### src/rtl/rf_access_arbiter_if.sv
// rtl/rf_access_arbiter_if.sv - requester and register-file signal bundle for rf_access_arbiter
// slave is the arbiter's view; master is the requesters/RF side.
interface rf_access_arbiter_if #(
  parameter int ADDR_W = 4,
  parameter int DATA_W = 8
) ();
  logic              i_req_m0;
  logic              i_we_m0;
  logic [ADDR_W-1:0] i_addr_m0;
  logic [DATA_W-1:0] i_wdata_m0;
  logic              o_gnt_m0;
  logic              o_rvalid_m0;
  logic [DATA_W-1:0] o_rdata_m0;
  logic              o_err_m0;

  logic              i_req_m1;
  logic              i_we_m1;
  logic [ADDR_W-1:0] i_addr_m1;
  logic [DATA_W-1:0] i_wdata_m1;
  logic              o_gnt_m1;
  logic              o_rvalid_m1;
  logic [DATA_W-1:0] o_rdata_m1;
  logic              o_err_m1;

  logic              o_rf_wr_en;
  logic              o_rf_rd_en;
  logic [ADDR_W-1:0] o_rf_address;
  logic [DATA_W-1:0] o_rf_wr_data;
  logic [DATA_W-1:0] i_rf_rd_data;
  logic              i_rf_rd_valid;

  modport slave (
    input  i_req_m0, i_we_m0, i_addr_m0, i_wdata_m0,
    output o_gnt_m0, o_rvalid_m0, o_rdata_m0, o_err_m0,
    input  i_req_m1, i_we_m1, i_addr_m1, i_wdata_m1,
    output o_gnt_m1, o_rvalid_m1, o_rdata_m1, o_err_m1,
    output o_rf_wr_en, o_rf_rd_en, o_rf_address, o_rf_wr_data,
    input  i_rf_rd_data, i_rf_rd_valid
  );

  modport master (
    output i_req_m0, i_we_m0, i_addr_m0, i_wdata_m0,
    input  o_gnt_m0, o_rvalid_m0, o_rdata_m0, o_err_m0,
    output i_req_m1, i_we_m1, i_addr_m1, i_wdata_m1,
    input  o_gnt_m1, o_rvalid_m1, o_rdata_m1, o_err_m1,
    input  o_rf_wr_en, o_rf_rd_en, o_rf_address, o_rf_wr_data,
    output i_rf_rd_data, i_rf_rd_valid
  );
endinterface

### src/rtl/rf_access_arbiter.sv
// rtl/rf_access_arbiter.sv - round-robin arbiter sharing a single-port register file between m0 and m1
// One transaction in flight; reads abort with an error after RD_TIMEOUT wait cycles.
module rf_access_arbiter #(
  parameter int ADDR_W     = 4,
  parameter int DATA_W     = 8,
  parameter int RD_TIMEOUT = 7
) (
  input logic                i_clk,
  input logic                i_rst,
  rf_access_arbiter_if.slave bus
);
  typedef enum logic [1:0] {S_IDLE, S_WR, S_RD, S_RD_WAIT} state_t;

  localparam logic [3:0] L_TIMEOUT = 4'(RD_TIMEOUT);

  state_t     r_state;
  logic       r_rr_ptr;
  logic       r_owner;
  logic [3:0] r_cnt;

  logic              w_any_req;
  logic              w_pick_m1;
  logic              w_sel_we;
  logic [ADDR_W-1:0] w_sel_addr;
  logic [DATA_W-1:0] w_sel_wdata;
  logic [3:0]        w_cnt_next;

  // r_rr_ptr = 1 gives m1 the tie; a lone requester always wins.
  assign w_any_req   = bus.i_req_m0 | bus.i_req_m1;
  assign w_pick_m1   = bus.i_req_m1 & (~bus.i_req_m0 | r_rr_ptr);
  assign w_sel_we    = w_pick_m1 ? bus.i_we_m1    : bus.i_we_m0;
  assign w_sel_addr  = w_pick_m1 ? bus.i_addr_m1  : bus.i_addr_m0;
  assign w_sel_wdata = w_pick_m1 ? bus.i_wdata_m1 : bus.i_wdata_m0;
  assign w_cnt_next  = r_cnt + 4'd1;

  always_ff @(posedge i_clk) begin
    if (i_rst) begin
      r_state          <= S_IDLE;
      r_rr_ptr         <= 1'b0;
      r_owner          <= 1'b0;
      r_cnt            <= 4'd0;
      bus.o_gnt_m0     <= 1'b0;
      bus.o_gnt_m1     <= 1'b0;
      bus.o_rvalid_m0  <= 1'b0;
      bus.o_rvalid_m1  <= 1'b0;
      bus.o_err_m0     <= 1'b0;
      bus.o_err_m1     <= 1'b0;
      bus.o_rdata_m0   <= '0;
      bus.o_rdata_m1   <= '0;
      bus.o_rf_wr_en   <= 1'b0;
      bus.o_rf_rd_en   <= 1'b0;
      bus.o_rf_address <= '0;
      bus.o_rf_wr_data <= '0;
    end else begin
      // Grant, strobes and result flags are single-cycle pulses.
      bus.o_gnt_m0    <= 1'b0;
      bus.o_gnt_m1    <= 1'b0;
      bus.o_rvalid_m0 <= 1'b0;
      bus.o_rvalid_m1 <= 1'b0;
      bus.o_err_m0    <= 1'b0;
      bus.o_err_m1    <= 1'b0;
      bus.o_rf_wr_en  <= 1'b0;
      bus.o_rf_rd_en  <= 1'b0;

      case (r_state)
        S_IDLE: begin
          if (w_any_req) begin
            r_owner          <= w_pick_m1;
            r_rr_ptr         <= ~w_pick_m1;
            bus.o_gnt_m0     <= ~w_pick_m1;
            bus.o_gnt_m1     <= w_pick_m1;
            bus.o_rf_address <= w_sel_addr;
            bus.o_rf_wr_data <= w_sel_wdata;
            if (w_sel_we) begin
              bus.o_rf_wr_en <= 1'b1;
              r_state        <= S_WR;
            end else begin
              bus.o_rf_rd_en <= 1'b1;
              r_state        <= S_RD;
            end
          end
        end

        S_WR: r_state <= S_IDLE;

        S_RD: begin
          r_cnt   <= 4'd0;
          r_state <= S_RD_WAIT;
        end

        S_RD_WAIT: begin
          // Valid is checked first so a late answer on the last cycle still wins.
          if (bus.i_rf_rd_valid) begin
            if (r_owner) begin
              bus.o_rdata_m1  <= bus.i_rf_rd_data;
              bus.o_rvalid_m1 <= 1'b1;
            end else begin
              bus.o_rdata_m0  <= bus.i_rf_rd_data;
              bus.o_rvalid_m0 <= 1'b1;
            end
            r_state <= S_IDLE;
          end else if (w_cnt_next == L_TIMEOUT) begin
            if (r_owner) begin
              bus.o_rdata_m1 <= '0;
              bus.o_err_m1   <= 1'b1;
            end else begin
              bus.o_rdata_m0 <= '0;
              bus.o_err_m0   <= 1'b1;
            end
            r_cnt   <= w_cnt_next;
            r_state <= S_IDLE;
          end else begin
            r_cnt <= w_cnt_next;
          end
        end

        default: r_state <= S_IDLE;
      endcase
    end
  end
endmodule

### src/flat_wrapper.sv
// flat-port wrapper written by rule: the top's interface ports become plain ports
module rf_access_arbiter_flat 
#(
  parameter int ADDR_W     = 4,
  parameter int DATA_W     = 8,
  parameter int RD_TIMEOUT = 7
)
  (i_clk, i_rst, bus_i_req_m0, bus_i_we_m0, bus_i_addr_m0, bus_i_wdata_m0, bus_o_gnt_m0, bus_o_rvalid_m0, bus_o_rdata_m0, bus_o_err_m0, bus_i_req_m1, bus_i_we_m1, bus_i_addr_m1, bus_i_wdata_m1, bus_o_gnt_m1, bus_o_rvalid_m1, bus_o_rdata_m1, bus_o_err_m1, bus_o_rf_wr_en, bus_o_rf_rd_en, bus_o_rf_address, bus_o_rf_wr_data, bus_i_rf_rd_data, bus_i_rf_rd_valid);
  rf_access_arbiter_if #(.ADDR_W(ADDR_W), .DATA_W(DATA_W)) bus_i ();
  input logic i_clk;
  input logic i_rst;
  input wire logic [$bits(bus_i.i_req_m0)-1:0] bus_i_req_m0;
  input wire logic [$bits(bus_i.i_we_m0)-1:0] bus_i_we_m0;
  input wire logic [$bits(bus_i.i_addr_m0)-1:0] bus_i_addr_m0;
  input wire logic [$bits(bus_i.i_wdata_m0)-1:0] bus_i_wdata_m0;
  output wire logic [$bits(bus_i.o_gnt_m0)-1:0] bus_o_gnt_m0;
  output wire logic [$bits(bus_i.o_rvalid_m0)-1:0] bus_o_rvalid_m0;
  output wire logic [$bits(bus_i.o_rdata_m0)-1:0] bus_o_rdata_m0;
  output wire logic [$bits(bus_i.o_err_m0)-1:0] bus_o_err_m0;
  input wire logic [$bits(bus_i.i_req_m1)-1:0] bus_i_req_m1;
  input wire logic [$bits(bus_i.i_we_m1)-1:0] bus_i_we_m1;
  input wire logic [$bits(bus_i.i_addr_m1)-1:0] bus_i_addr_m1;
  input wire logic [$bits(bus_i.i_wdata_m1)-1:0] bus_i_wdata_m1;
  output wire logic [$bits(bus_i.o_gnt_m1)-1:0] bus_o_gnt_m1;
  output wire logic [$bits(bus_i.o_rvalid_m1)-1:0] bus_o_rvalid_m1;
  output wire logic [$bits(bus_i.o_rdata_m1)-1:0] bus_o_rdata_m1;
  output wire logic [$bits(bus_i.o_err_m1)-1:0] bus_o_err_m1;
  output wire logic [$bits(bus_i.o_rf_wr_en)-1:0] bus_o_rf_wr_en;
  output wire logic [$bits(bus_i.o_rf_rd_en)-1:0] bus_o_rf_rd_en;
  output wire logic [$bits(bus_i.o_rf_address)-1:0] bus_o_rf_address;
  output wire logic [$bits(bus_i.o_rf_wr_data)-1:0] bus_o_rf_wr_data;
  input wire logic [$bits(bus_i.i_rf_rd_data)-1:0] bus_i_rf_rd_data;
  input wire logic [$bits(bus_i.i_rf_rd_valid)-1:0] bus_i_rf_rd_valid;
  assign bus_i.i_req_m0 = bus_i_req_m0;
  assign bus_i.i_we_m0 = bus_i_we_m0;
  assign bus_i.i_addr_m0 = bus_i_addr_m0;
  assign bus_i.i_wdata_m0 = bus_i_wdata_m0;
  assign bus_o_gnt_m0 = bus_i.o_gnt_m0;
  assign bus_o_rvalid_m0 = bus_i.o_rvalid_m0;
  assign bus_o_rdata_m0 = bus_i.o_rdata_m0;
  assign bus_o_err_m0 = bus_i.o_err_m0;
  assign bus_i.i_req_m1 = bus_i_req_m1;
  assign bus_i.i_we_m1 = bus_i_we_m1;
  assign bus_i.i_addr_m1 = bus_i_addr_m1;
  assign bus_i.i_wdata_m1 = bus_i_wdata_m1;
  assign bus_o_gnt_m1 = bus_i.o_gnt_m1;
  assign bus_o_rvalid_m1 = bus_i.o_rvalid_m1;
  assign bus_o_rdata_m1 = bus_i.o_rdata_m1;
  assign bus_o_err_m1 = bus_i.o_err_m1;
  assign bus_o_rf_wr_en = bus_i.o_rf_wr_en;
  assign bus_o_rf_rd_en = bus_i.o_rf_rd_en;
  assign bus_o_rf_address = bus_i.o_rf_address;
  assign bus_o_rf_wr_data = bus_i.o_rf_wr_data;
  assign bus_i.i_rf_rd_data = bus_i_rf_rd_data;
  assign bus_i.i_rf_rd_valid = bus_i_rf_rd_valid;
  rf_access_arbiter #(.ADDR_W(ADDR_W), .DATA_W(DATA_W), .RD_TIMEOUT(RD_TIMEOUT)) u_core (.i_clk(i_clk), .i_rst(i_rst), .bus(bus_i));
endmodule
### config.mk
export PLATFORM = ihp-sg13g2
export DESIGN_NAME = rf_access_arbiter_flat
export DESIGN_NICKNAME = d
export VERILOG_FILES = /design/src/rtl/rf_access_arbiter_if.sv /design/src/rtl/rf_access_arbiter.sv /design/src/flat_wrapper.sv
export SDC_FILE = /design/constraint.sdc
export NUM_CORES = 1
export LEC_CHECK = 0
export ABC_CLOCK_PERIOD_IN_PS = 1000
export BUFFER_PORTS_ARGS = -buffer_cell sg13g2_buf_2
export CELL_PAD_IN_SITES_DETAIL_PLACEMENT = 0
export CELL_PAD_IN_SITES_GLOBAL_PLACEMENT = 2
export CORE_ASPECT_RATIO = 1.2
export CORE_UTILIZATION = 33
export CTS_CLUSTER_DIAMETER = 40
export DETAILED_ROUTE_END_ITERATION = 16
export PLACE_DENSITY_LB_ADDON = 0.2
export SYNTH_ARGS = -nofsm -noshare
export SYNTH_HDL_FRONTEND = slang
export SYNTH_SLANG_ARGS = --single-unit
### constraint.sdc
create_clock -name i_clk -period 1 [get_ports i_clk]
set_input_delay 0.05 -clock i_clk [delete_from_list [all_inputs] [get_ports i_clk]]
set_output_delay 0.05 -clock i_clk [all_outputs]
set_load 0.02 [all_outputs]
# After elaboration in Yosys (flattened, before gate mapping)
# Cells that the tools add are included.
# totals
ff_bits	44
out_inout_bits	36
elab_cells	68
# classes
bitwise	11
eq_ne	7
n_mux	22
addsub	1
reduce_logical	11
# ops
op	count
$mux W8	9
$mux W2	4
$mux W4	2
$not A1 Y1	8
$pmux W2 S4	1
$pmux W4 S2	1
$reduce_and A2 Y1	3
$reduce_and A3 Y1	2
$reduce_or A3 Y1	2
$mux W1	5
$add A4 B1 Y4 const B	1
$eq A2 B2 Y1 const B	2
$eq A4 B3 Y1 const B	1
$reduce_bool A2 Y1	2
$reduce_or A4 Y1	1
$ne A3 B2 Y1 const B	1
$eq A2 B1 Y1 const B	1
$logic_not A2 Y1	1
$ne A2 B1 Y1 const B	1
$ne A2 B2 Y1 const B	1
$or A1 B1 Y1	2
$and A1 B1 Y1	1

# Longest topological paths before layout
# Gate-level depths: netlist of the first run.
# logic_depth
depth_word	7
ltp_mapped	6
mapped_depth_nobuf	4

# Least setup slack after synthesis of the first run
# OpenSTA, ideal clock, no wires.
# synth_timing
path_type	register to register
startpoint	register u_core.r_cnt[1]
endpoint	register, netlist name u_core.bus.o_rdata_m0[6]
path_stages_with_launch	6
arrival_ns	0.730
setup_slack_ns	0.144
setup_ns	0.126
t_required_ns	0.874
cell_sequence	dfrbpq_1 -> nor2b_1 -> a21oi_2 -> buf_8 -> o21ai_1 -> a21oi_1
# synth_via
elab_chain_len	4
# synth_lines
item	line_no	rtl
start: declaration	rf_access_arbiter.sv:19	logic [3:0] r_cnt;
start signal: assignment	rf_access_arbiter.sv:110	r_cnt <= w_cnt_next;
start signal: assignment	rf_access_arbiter.sv:113	r_cnt <= w_cnt_next;
$add A4 B1 Y4	rf_access_arbiter.sv:34	assign w_cnt_next = r_cnt + 4'd1;
$eq A4 B3 Y1	rf_access_arbiter.sv:102	end else if (w_cnt_next == L_TIMEOUT) begin
$reduce_bool A2 Y1 (no source line)	--	
$reduce_and A3 Y1 (no source line)	--	
# No other way between the ends.
# A chain may end at the register's enable or synchronous reset.

# Worst setup path after layout of the first run
# layout_timing
startpoint	register u_core.r_state[1]
endpoint	register, netlist name u_core.bus.o_rf_wr_data[4]
# layout_via
elab_chain_len	2
# layout_lines
item	line_no	rtl
start: declaration	rf_access_arbiter.sv:16	state_t r_state;
start signal: assignment	rf_access_arbiter.sv:38	r_state <= S_IDLE;
start signal: assignment	rf_access_arbiter.sv:76	r_state <= S_WR;
start signal: assignment	rf_access_arbiter.sv:79	r_state <= S_RD;
$logic_not A2 Y1	rf_access_arbiter.sv:65	case (r_state)
$reduce_and A2 Y1 (no source line)	--	
# No other way between the ends.

==> results by group, run 1 <==
Outcome
  • Status: finished, final reports clean

Pwr
  • Peak supply drop: around 5700 uV
  • PD cells: between 700 and 800 mW/mm^2
  • Total power: between 3 and 4 mW
  • Cell internal pwr: 3.173 mW
  • Combinational share of power: 15.9%
  • LEAKAGE: 410.4 nW
  • Switching Fraction: roughly a fifth
  • Reg power frac: 65.7%
  • Net switching power: 0.7774 mW
  • Clock power share: approximately 18%

Placement
  • Placer Congestion: a little over 0.5
  • Dpl hpwl: 6529 um
  • Placed cells: about 370
  • Port Buffer Count: 74

CTS
  • Root buf cell: buf_4
  • CTS tree: built
  • CTS Sinks: between 40 and 50
  • CTS Buf Count: 9
  • Clock Path Buffers: 2
  • Worst skew pair latency: ~0.23 ns
  • H-tree levels: 3
  • Clk slew on worst S/H paths: around 0.050 ns

Global routing
  • Total GRT Usage: around 5.6%
  • Largest net degree at the start of global routing: 9
  • Global route overflow: 0
  • Vias in the first global route: ~2100
  • Initial antenna violation count: 0
  • First-pass GRT wire length: 12900 um

Layout
  • Fin nets: 436
  • Final Util: between 40% and 50%
  • Layout cell share with drive strength beyond 1: 25.56%
  • Post-Layout Cell Count: roughly 400
  • Fillers: approximately 740
  • Area grow syn2layout: 37.74%
  • Area occupied by multi-input gates: between 0.001 and 0.0015 sq mm
  • # diodes: 0
  • Register Area: between 0.002 and 0.0025 sq mm

STA
  • Max-fanout violation count: 0
  • Worst Skew: approximately 0.0035 ns
  • Fmax: roughly 1100 MHz
  • Tcrit/Tclk final: 91.47%
  • Final setup fails: 0
  • Worst Tran Pin Value: ~0.16 ns
  • Min Tclk post-route: between 0.9 and 1 ns
  • Fin. Hold Viols: 0
  • Worst slew margin: between 90% and 100%
  • RSZ-0062 raised after global routing: no
  • Final Slew Violations: 0
  • Setup TNS: 0 ns

Floorplan
  • Top Ports: between 70 and 80
  • Well tap count: 0
  • Die width: between 100 and 150 um
  • Placement row count: 31
  • Core Region: between 0.01 and 0.015 sq mm
  • Die Y: 154.1 um
  • Die area: a little over 0.02 sq mm
  • Initial Utilization: 33.65%

Synth
  • Synth area leader: dfrbpq_1
  • Post-synthesis register bit count: 44
  • Predominant post-synthesis flop cell: dfrbpq_1
  • Post-synth top area share: roughly 55%
  • Most common cell in the synthesized netlist: a21oi_1
  • Gate Count Post-Synth: between 200 and 250
  • Synthesized cell area: between 0.003 and 0.004 sq mm
  • Synth area leaders: dfrbpq_1 55%, a21oi_1 13%, o21ai_1 7.7%, nand2_1 3.5%, buf_8 3.0%
  • Netlist cell types: 27
  • Yosys warning count: 1
  • Register area share after synthesis: roughly 55%
  • Syn_area_per_cell: 16.73 sq um
  • Synth top cells by count: 54 x a21oi_1, 44 x dfrbpq_1, 33 x o21ai_1

Worst setup path
  • Crit path largest cell delay: about 0.21 ns
  • Slowest CP cell: dfrbpq_2
  • Setup CP Type: reg2reg
  • Cell family with the largest share of critical-path delay: simple AND/OR/NAND/NOR gates
  • Startpoint Class: flip-flop
  • Worst-path cell chain: nor2_1 -> nor2b_2 -> buf_8 -> buf_2 -> o21ai_1 -> a21oi_1
  • CP endpoint kind: flip-flop
  • CP Data Required Time: between 1 and 1.5 ns
  • CP Buf/Inv Count: 2
  • Crit path max fanout: 8
  • Worst EP arrival: 1.02 ns

Route
  • Total wire length: a little over 8000 um
  • DRC: 0
  • First-pass DRT Iterations: 4
  • Avg WL per Cell: between 20 and 25 um
  • DR vias/cell: 4.865
  • Initial drt markers: 59
  • DR vias: roughly 1900
  • Antenna-violating nets left: 0

Worst hold path
  • Hold Path Class: in2reg

Flow run
  • Maxcap violations: 0
-- tightest hold or removal path, cell delays in order --
cell     delay, ns
buf_2         0.06
a21oi_1       0.06
a21oi_1       0.06
-- metal layers --
| metal | track usage, % | wire length [um] |
|---|---|---|
| Metal2 | 14.33 | 4619 |
| Metal3 | 8.832 | 3540 |
| Metal4 | 0 | 9 |
| Metal5 | 0 | 0 |
-- power by group through the flow --
stage	registers [mW]	clock network, mW	logic (mW)
3_5_place_dp	2.63	0	0.586
2_1_floorplan	2.68	0	0.303
3_3_place_gp	2.63	0	0.584
4_1_cts	2.60	0.763	0.608
5_1_grt	2.61	0.835	0.698
6_report	2.60	0.727	0.627
-- cells by family (layout without fill, tap and decap cells) --
| kind of cell | after synthesis | count (layout) | share of synthesized area [%] |
|---|---|---|---|
| xor+xnor | 2 | 2 | 0.7445 |
| simple gates | 57 | 57 | 12.75 |
| other cells | 1 | 44 | 0.1861 |
| mux | 2 | 2 | 0.9307 |
| flops | 44 | 44 | 55.28 |
| compound gates | 92 | 92 | 21.92 |
| buf+inv | 35 | 158 | 8.190 |
-- cell usage in the layout (no fill, tap or decap) --
cell type / instances
a21oi_1: 54
a21oi_2: 1
a221oi_1: 2
a22oi_1: 2
and2_1: 1
and2_2: 1
and3_1: 2
buf_1: 32
buf_2: 79
buf_4: 13
buf_8: 2
dfrbpq_1: 43
dfrbpq_2: 1
dlygate4sd3_1: 10
inv_1: 22
mux2_1: 2
nand2_1: 19
nand2b_1: 2
nand2b_2: 1
nand3_1: 7
nand4_1: 2
nor2_1: 5
nor2_2: 2
nor2b_1: 5
nor2b_2: 2
nor3_1: 5
nor4_1: 2
o21ai_1: 33
or2_1: 1
tiehi: 44
xnor2_1: 1
xor2_1: 1
-- flip-flops by register name, summed over array words and instances, names as in the netlist --
| signal | flops |
|---|---|
| u_core.bus.o_err_m0 | 1 |
| u_core.bus.o_err_m1 | 1 |
| u_core.bus.o_gnt_m0 | 1 |
| u_core.bus.o_gnt_m1 | 1 |
| u_core.bus.o_rdata_m0 | 8 |
| u_core.bus.o_rdata_m1 | 8 |
| u_core.bus.o_rf_address | 4 |
| u_core.bus.o_rf_rd_en | 1 |
| u_core.bus.o_rf_wr_data | 8 |
| u_core.bus.o_rf_wr_en | 1 |
| u_core.bus.o_rvalid_m0 | 1 |
| u_core.bus.o_rvalid_m1 | 1 |
| u_core.r_cnt | 4 |
| u_core.r_owner | 1 |
| u_core.r_rr_ptr | 1 |
| u_core.r_state | 2 |
-- final timing paths --
kind	start	to	slack (ns)	cells past startpoint
worst min-delay path	bus_i_addr_m1[3]	u_core.bus.o_rf_address[3]	0.03	3
worst max register to register	u_core.r_state[1]	u_core.bus.o_rf_wr_data[4]	0.09	6
worst max-delay path	u_core.r_state[1]	u_core.bus.o_rf_wr_data[4]	0.09	6
worst min register to register	u_core.bus.o_rdata_m0[3]	u_core.bus.o_rdata_m0[3]	0.30	2
-- layout make-up --
cell class                 instances  area share [%]
inverter                          18           1.824
timing repair buffer             127           22.67
tie                               44           5.946
multi-input combinational        153           26.55
sequential                        44           40.17
clock buffer                       9           2.432
clock inverter                     4          0.4054
-- metrics by stage --
stage / setup WS [ns] / area (sq um) / hold slack, ns
after detailed placement: -0.007489 / 4959 / 0.2174
after global routing: 0.008814 / 5371 / 0.003736
after global placement: -0.006088 / 4959 / 0.2187
after floorplan: 0.1441 / 4211 / 0.1536
final: 0.08530 / 5371 / 0.02790
after CTS: 0.03743 / 5244 / 0.0002959
-- timing repair --
item,4_1_cts,5_1_grt
hold buffers,8,2
endpoints found under the setup margin,7,26
pin swaps,0,4
setup buffers,0,9
endpoints found under the hold margin,12,4
gates resized for setup,1,6
No activity file was read; power rests on OpenSTA's default activity.
==> run 2, diff against run 1 <==
--- a/config.mk
+++ b/config.mk
@@ -7,13 +7,12 @@
 export LEC_CHECK = 0
 export ABC_CLOCK_PERIOD_IN_PS = 1000
 export BUFFER_PORTS_ARGS = -buffer_cell sg13g2_buf_2
-export CELL_PAD_IN_SITES_DETAIL_PLACEMENT = 0
-export CELL_PAD_IN_SITES_GLOBAL_PLACEMENT = 2
 export CORE_ASPECT_RATIO = 1.2
-export CORE_UTILIZATION = 33
+export CORE_UTILIZATION = 40
 export CTS_CLUSTER_DIAMETER = 40
 export DETAILED_ROUTE_END_ITERATION = 16
 export PLACE_DENSITY_LB_ADDON = 0.2
+export SETUP_SLACK_MARGIN = 0.2
 export SYNTH_ARGS = -nofsm -noshare
 export SYNTH_HDL_FRONTEND = slang
 export SYNTH_SLANG_ARGS = --single-unit
==> results by group, run 2 (synthesized netlist as in run 1, its figures left out) <==
Floorplan
  • Well tap count: 0 (unchanged)
  • Placement row count: 28 (-9.7%)
  • Initial Utilization: 41.04% (+7.4 points)
  • Top Ports: 75 (unchanged)
  • Core Region: 0.009500 sq mm (-18%)
  • Die width: 125.1 um (-6.8%)
  • Die Y: 143.2 um (-7.1%)
  • Die area: 0.01791 sq mm (-13%)

Route
  • First-pass DRT Iterations: 4 (unchanged)
  • DR vias: 2101 (+8.2%)
  • Initial drt markers: 117 (+98%)
  • DRC: 0 (unchanged)
  • Total wire length: 8812 um (+7.9%)
  • Avg WL per Cell: 21.08 um (+3.0%)
  • Antenna-violating nets left: 0 (unchanged)
  • DR vias/cell: 5.026 (+3.3%)

Worst setup path
  • CP Data Required Time: 1.11 ns (about the same)
  • CP Buf/Inv Count: 3 (+1)
  • Worst r2r path cells: 7 (+1)
  • Worst-path cell chain: buf_1 -> nor2_2 -> nor2b_2 -> buf_8 -> buf_1 -> o21ai_1 -> a21oi_2
  • Slowest CP cell: dfrbpq_2
  • Worst flop-to-flop path startpoint: u_core.r_state[1]
  • Cell repeated most along the worst path: buf_1
  • Crit path max fanout: 6 (-2)
  • CP endpoint kind: flip-flop
  • WP depth: 7 (+1)
  • Crit path largest cell delay: 0.20 ns (about the same)
  • FF-to-FF End: u_core.bus.o_rf_wr_data[0]
  • Startpoint Class: flip-flop
  • Cell family with the largest share of critical-path delay: buffers and inverters
  • Worst EP arrival: 1.02 ns (about the same)
  • Setup CP Type: reg2reg
  • FF-to-FF setup slack: 0.09 ns (about the same)

Global routing
  • Initial antenna violation count: 0 (unchanged)
  • Total GRT Usage: 6.762% (+1.1 points)
  • Global route overflow: 0 (unchanged)
  • Largest net degree at the start of global routing: 9 (unchanged)
  • First-pass GRT wire length: 13240 um (+2.6%)
  • Vias in the first global route: 2130 (+2.0%)

Placement
  • Place WS: 0.03055 ns (+0.03804 ns)
  • Port Buffer Count: 74 (unchanged)
  • Placed cells: 366 (-0.27%)
  • Placer Congestion: 0.5325 (+4.1%)
  • Dpl hpwl: 6429 um (-1.5%)

STA
  • Max-fanout violation count: 0 (unchanged)
  • Min Tclk post-route: 0.9107 ns (-0.004035 ns)
  • Final setup fails: 0 (unchanged)
  • Tcrit/Tclk final: 91.07% (-0.40 points)
  • Fmax: 1098 MHz (+0.44%)
  • RSZ-0062 raised after global routing: yes
  • Hold Worst Slack: 0.01776 ns (-0.01014 ns)
  • Fin. Hold Viols: 0 (unchanged)
  • Worst Tran Pin Value: 0.2232 ns (+0.06669 ns)
  • Setup TNS: 0 ns (unchanged)
  • Final Slew Violations: 0 (unchanged)
  • Worst slew margin: 91.10% (-2.7 points)
  • Worst Skew: 0.007699 ns (+0.004204 ns)
  • Final Worst Setup Slack: 0.08934 ns (+0.004035 ns)

Outcome
  • Status: finished, final reports clean

Layout
  • Commonest non-fill, non-tap cell in the layout: buf_2
  • Largest regs: u_core.bus.o_rdata_m0 x8, u_core.bus.o_rdata_m1 x8, u_core.bus.o_rf_wr_data x8
  • Final Util: 64.23% (+18 points)
  • Area grow syn2layout: 56.49%
  • Layout cell share with drive strength beyond 1: 42.11% (+17 points)
  • Most frequent cells in the layout: 83 x buf_2, 44 x tiehi, 38 x dfrbpq_1
  • Post-Layout Cell Count: 418 (+4.8%)
  • Fin nets: 452 (+3.7%)
  • # diodes: 0 (unchanged)

Flow run
  • Maxcap violations: 0 (unchanged)

Worst hold path
  • WHS Path Cells: 3 (unchanged)
  • Hold EP: u_core.bus.o_rf_address[1]
  • Hold Path Class: in2reg
  • Hold Startpoint: bus_i_addr_m1[1]

CTS
  • Clk slew on worst S/H paths: 0.05 ns (about the same)
  • CTS tree: built
  • CTS Sinks: 44 (unchanged)
  • Clock Path Buffers: 2 (unchanged)
  • CTS Buf Count: 9 (unchanged)
  • Root buf cell: buf_4
  • H-tree levels: 3 (unchanged)
  • Worst skew pair latency: 0.23 ns (about the same)

Pwr
  • Peak supply drop: 6570 uV (+14%)
  • LEAKAGE: 262.0 nW (-36%)
  • PD cells: 706.3 mW/mm^2 (-4.0%)
[run 2: worst max path at each step]
| stage | from | endpoint |
|---|---|---|
| floorplan | u_core.r_state[0] | u_core.bus.o_rdata_m0[6] |
| global placement | u_core.r_state[1] | u_core.bus.o_rdata_m1[2] |
| detailed placement | u_core.r_state[1] | u_core.r_cnt[3] |
| CTS | u_core.r_state[1] | u_core.bus.o_rdata_m1[6] |
| global route | u_core.r_state[1] | u_core.bus.o_rf_wr_data[0] |
| finish | u_core.r_state[1] | u_core.bus.o_rf_wr_data[0] |
[run 2: cell type report]
| type | count | area [sq um] |
|---|---|---|
| Clock buffer | 12 | 152.4 |
| Clock inverter | 4 | 21.77 |
| Fill cell | 471 | 3398 |
| Inverter | 18 | 97.98 |
| Multi-Input combinational cell | 153 | 1677 |
| Sequential cell | 44 | 2166 |
| Tie cell | 44 | 319.3 |
| Timing Repair Buffer | 143 | 1667 |
[run 2: repair_timing]
action                     in CTS  in global routing
setup buffers                  13                 12
gates resized for setup        39                 50
setup endpoints to repair      41                 42
pin swaps                      16                 28
hold buffers                    9                  2
hold endpoints to repair       11                  2
[run 2: worst register-to-register path, stage delays in order, from the launching register on]
cell and delay (ns):
dfrbpq_2 0.20, buf_1 0.07, nor2_2 0.06, nor2b_2 0.12
buf_8 0.10, buf_1 0.09, o21ai_1 0.08, a21oi_2 0.07
[run 2: report_power, final]
group	internal (mW)	total, mW	switching (mW)
sequential	2.55	2.60	0.0484
combinational	0.490	0.928	0.438
clock	0.376	0.782	0.406
[run 2: per-stage QoR]
step | cell area (sq um) | power (mW)
floorplan | 4240 | 2.988
global placement | 4950 | 3.191
detailed placement | 4950 | 3.200
CTS | 5587 | 4.108
global route | 6102 | 4.491
finish | 6102 | 4.310
[run 2: per-layer routing]
layer	up-vias	share of wire (%)	GRT usage (%)	routed length, um
Metal1	1156	-	-	-
Metal2	909	57	18.28	5056
Metal3	36	40	9.956	3540
Metal4	0	2.4	0	215
Metal5	-	0	0	0
==> run 3, diff against run 2 <==
--- a/config.mk
+++ b/config.mk
@@ -7,8 +7,10 @@
 export LEC_CHECK = 0
 export ABC_CLOCK_PERIOD_IN_PS = 1000
 export BUFFER_PORTS_ARGS = -buffer_cell sg13g2_buf_2
+export CELL_PAD_IN_SITES_DETAIL_PLACEMENT = 1
+export CELL_PAD_IN_SITES_GLOBAL_PLACEMENT = 2
 export CORE_ASPECT_RATIO = 1.2
-export CORE_UTILIZATION = 40
+export CORE_UTILIZATION = 33
 export CTS_CLUSTER_DIAMETER = 40
 export DETAILED_ROUTE_END_ITERATION = 16
 export PLACE_DENSITY_LB_ADDON = 0.2
==> results by group, run 3 (synthesized netlist as in run 1, its figures left out) <==
Pwr
  • Peak supply drop: 6256 uV (-4.8%)
  • LEAKAGE: 364.5 nW (+39%)
  • Total power: 4.211 mW (-2.3%)
  • PD cells: 741.6 mW/mm^2 (+5.0%)

Route
  • Antenna-violating nets left: 0 (unchanged)
  • DR vias/cell: 4.956 (-1.4%)
  • Avg WL per Cell: 22.44 um (+6.4%)
  • DRC: 0 (unchanged)
  • Initial drt markers: 63 (-46%)
  • DR vias: 2032 (-3.3%)
  • Total wire length: 9199 um (+4.4%)
  • First-pass DRT Iterations: 4 (unchanged)

Worst setup path
  • Worst EP arrival: 1.00 ns (-0.02 ns)
  • CP Data Required Time: 1.11 ns (about the same)
  • CP endpoint kind: flip-flop
  • Startpoint Class: flip-flop
  • Slowest CP cell: dfrbpq_2
  • Setup CP Type: reg2reg
  • Crit path largest cell delay: 0.22 ns (+0.02 ns)
  • Worst-path cell chain: nor2_2 -> nor2b_2 -> buf_8 -> buf_16 -> o21ai_1 -> a21oi_1
  • Crit path max fanout: 8 (+2)

STA
  • Worst Skew: 0.006703 ns (-0.0009956 ns)
  • Min Tclk post-route: 0.8920 ns (-0.01868 ns)
  • Fin. Hold Viols: 0 (unchanged)
  • Final Slew Violations: 0 (unchanged)
  • Worst slew margin: 92.34% (+1.2 points)
  • RSZ-0062 raised after global routing: yes
  • Fmax: 1121 MHz (+2.1%)
  • Tcrit/Tclk final: 89.20% (-1.9 points)
  • Hold Worst Slack: 0.01496 ns (-0.002795 ns)
  • Setup TNS: 0 ns (unchanged)
  • Final Worst Setup Slack: 0.1080 ns (+0.01868 ns)
  • Max-fanout violation count: 0 (unchanged)
  • Worst Tran Pin Value: 0.1921 ns (-0.03116 ns)
  • Final setup fails: 0 (unchanged)

Layout
  • Register Area: 0.002166 sq mm (unchanged)
  • Most frequent cells in the layout: 81 x buf_2, 53 x a21oi_1, 44 x tiehi
  • Area occupied by multi-input gates: 0.001484 sq mm (-11%)
  • Largest regs: u_core.bus.o_rdata_m0 x8, u_core.bus.o_rdata_m1 x8, u_core.bus.o_rf_wr_data x8
  • Fin nets: 444 (-1.8%)
  • Fillers: 827 (+76%)
  • Final Util: 49.01% (-15 points)
  • Design Area, Final: 0.005679 sq mm (-6.9%)
  • # diodes: 0 (unchanged)
  • Post-Layout Cell Count: 410 (-1.9%)
  • Layout cell share with drive strength beyond 1: 31.71% (-10 points)
  • Area grow syn2layout: 45.65%
  • Commonest non-fill, non-tap cell in the layout: buf_2

Floorplan
  • Well tap count: 0 (unchanged)
  • Die area: 0.02068 sq mm (+15%)
  • Core Region: 0.01159 sq mm (+22%)
  • Die Y: 154.1 um (+7.6%)
  • Initial Utilization: 33.65% (-7.4 points)
  • Top Ports: 75 (unchanged)
  • Die width: 134.2 um (+7.3%)
  • Placement row count: 31 (+11%)

Global routing
  • Global route overflow: 0 (unchanged)
  • Vias in the first global route: 2242 (+5.3%)
  • Initial antenna violation count: 0 (unchanged)
  • First-pass GRT wire length: 14300 um (+8.0%)
  • Largest net degree at the start of global routing: 9 (unchanged)
  • Total GRT Usage: 6.291% (-0.47 points)

CTS
  • Worst skew pair latency: 0.24 ns (about the same)
  • CTS tree: built
  • CTS Sinks: 44 (unchanged)
  • CTS Buf Count: 9 (unchanged)
  • H-tree levels: 3 (unchanged)
  • Clock Path Buffers: 2 (unchanged)
  • Root buf cell: buf_4
  • Clk slew on worst S/H paths: 0.05 ns (about the same)

Placement
  • Place WS: -0.003593 ns (-0.03414 ns)
  • Post-DP Area: 0.004903 sq mm (-0.95%)
  • Dpl hpwl: 6995 um (+8.8%)
  • Placed cells: 361 (-1.4%)
  • Port Buffer Count: 74 (unchanged)
  • Placer Congestion: 0.5143 (-3.4%)

Worst hold path
  • Hold Path Class: in2reg

Outcome
  • Status: finished, final reports clean

Flow run
  • Maxcap violations: 0 (unchanged)
run 3: cell count changes in the layout (fill, tap and decap cells not counted), sizes merged:
| cell | before | now |
|---|---|---|
| buf | 144 | 141 |
| dlygate4sd3 | 11 | 6 |
run 3: worst paths after layout:
kind	start	endpoint	slack, ns	cells past startpoint
worst min register to register	u_core.r_owner	u_core.bus.o_err_m0	0.30	1
worst max-delay path	u_core.r_state[1]	u_core.bus.o_rf_address[3]	0.11	6
worst max register to register	u_core.r_state[1]	u_core.bus.o_rf_address[3]	0.11	6
worst min-delay path	bus_i_rf_rd_data[6]	u_core.bus.o_rdata_m0[6]	0.01	3
run 3: layer usage:
layer | global-route usage, % | wire length [um]
Metal2 | 16.88 | 5540
Metal3 | 9.127 | 3593
Metal4 | 0 | 65
Metal5 | 0 | 0
run 3: worst max-delay path, delay by kind of cell (launching register included):
family | cells | cell delay, ns
buffers and inverters | 2 | 0.19
AOI/OAI and AO/OA | 2 | 0.14
and+or+nand+nor | 2 | 0.21
DFF | 1 | 0.22
run 3: repair_timing:
action / in CTS / in global routing
setup buffers: 21 / 6
setup endpoints to repair: 38 / 41
pin swaps: 15 / 27
hold buffers: 5 / 1
hold endpoints to repair: 10 / 1
gates resized for setup: 38 / 11
run 3: area by class of cell:
type | count | area share (%)
Multi-Input combinational cell | 153 | 26.13
Clock buffer | 12 | 2.684
Sequential cell | 44 | 38.15
Timing Repair Buffer | 135 | 25.27
Tie cell | 44 | 5.623
Inverter | 18 | 1.757
Clock inverter | 4 | 0.3834
run 3: report_power, final:
part           switching [mW]  total, mW  internal [mW]
registers              0.0528       2.60           2.55
clock network           0.423      0.800          0.377
logic                   0.388      0.809          0.421
total                   0.863       4.21           3.35
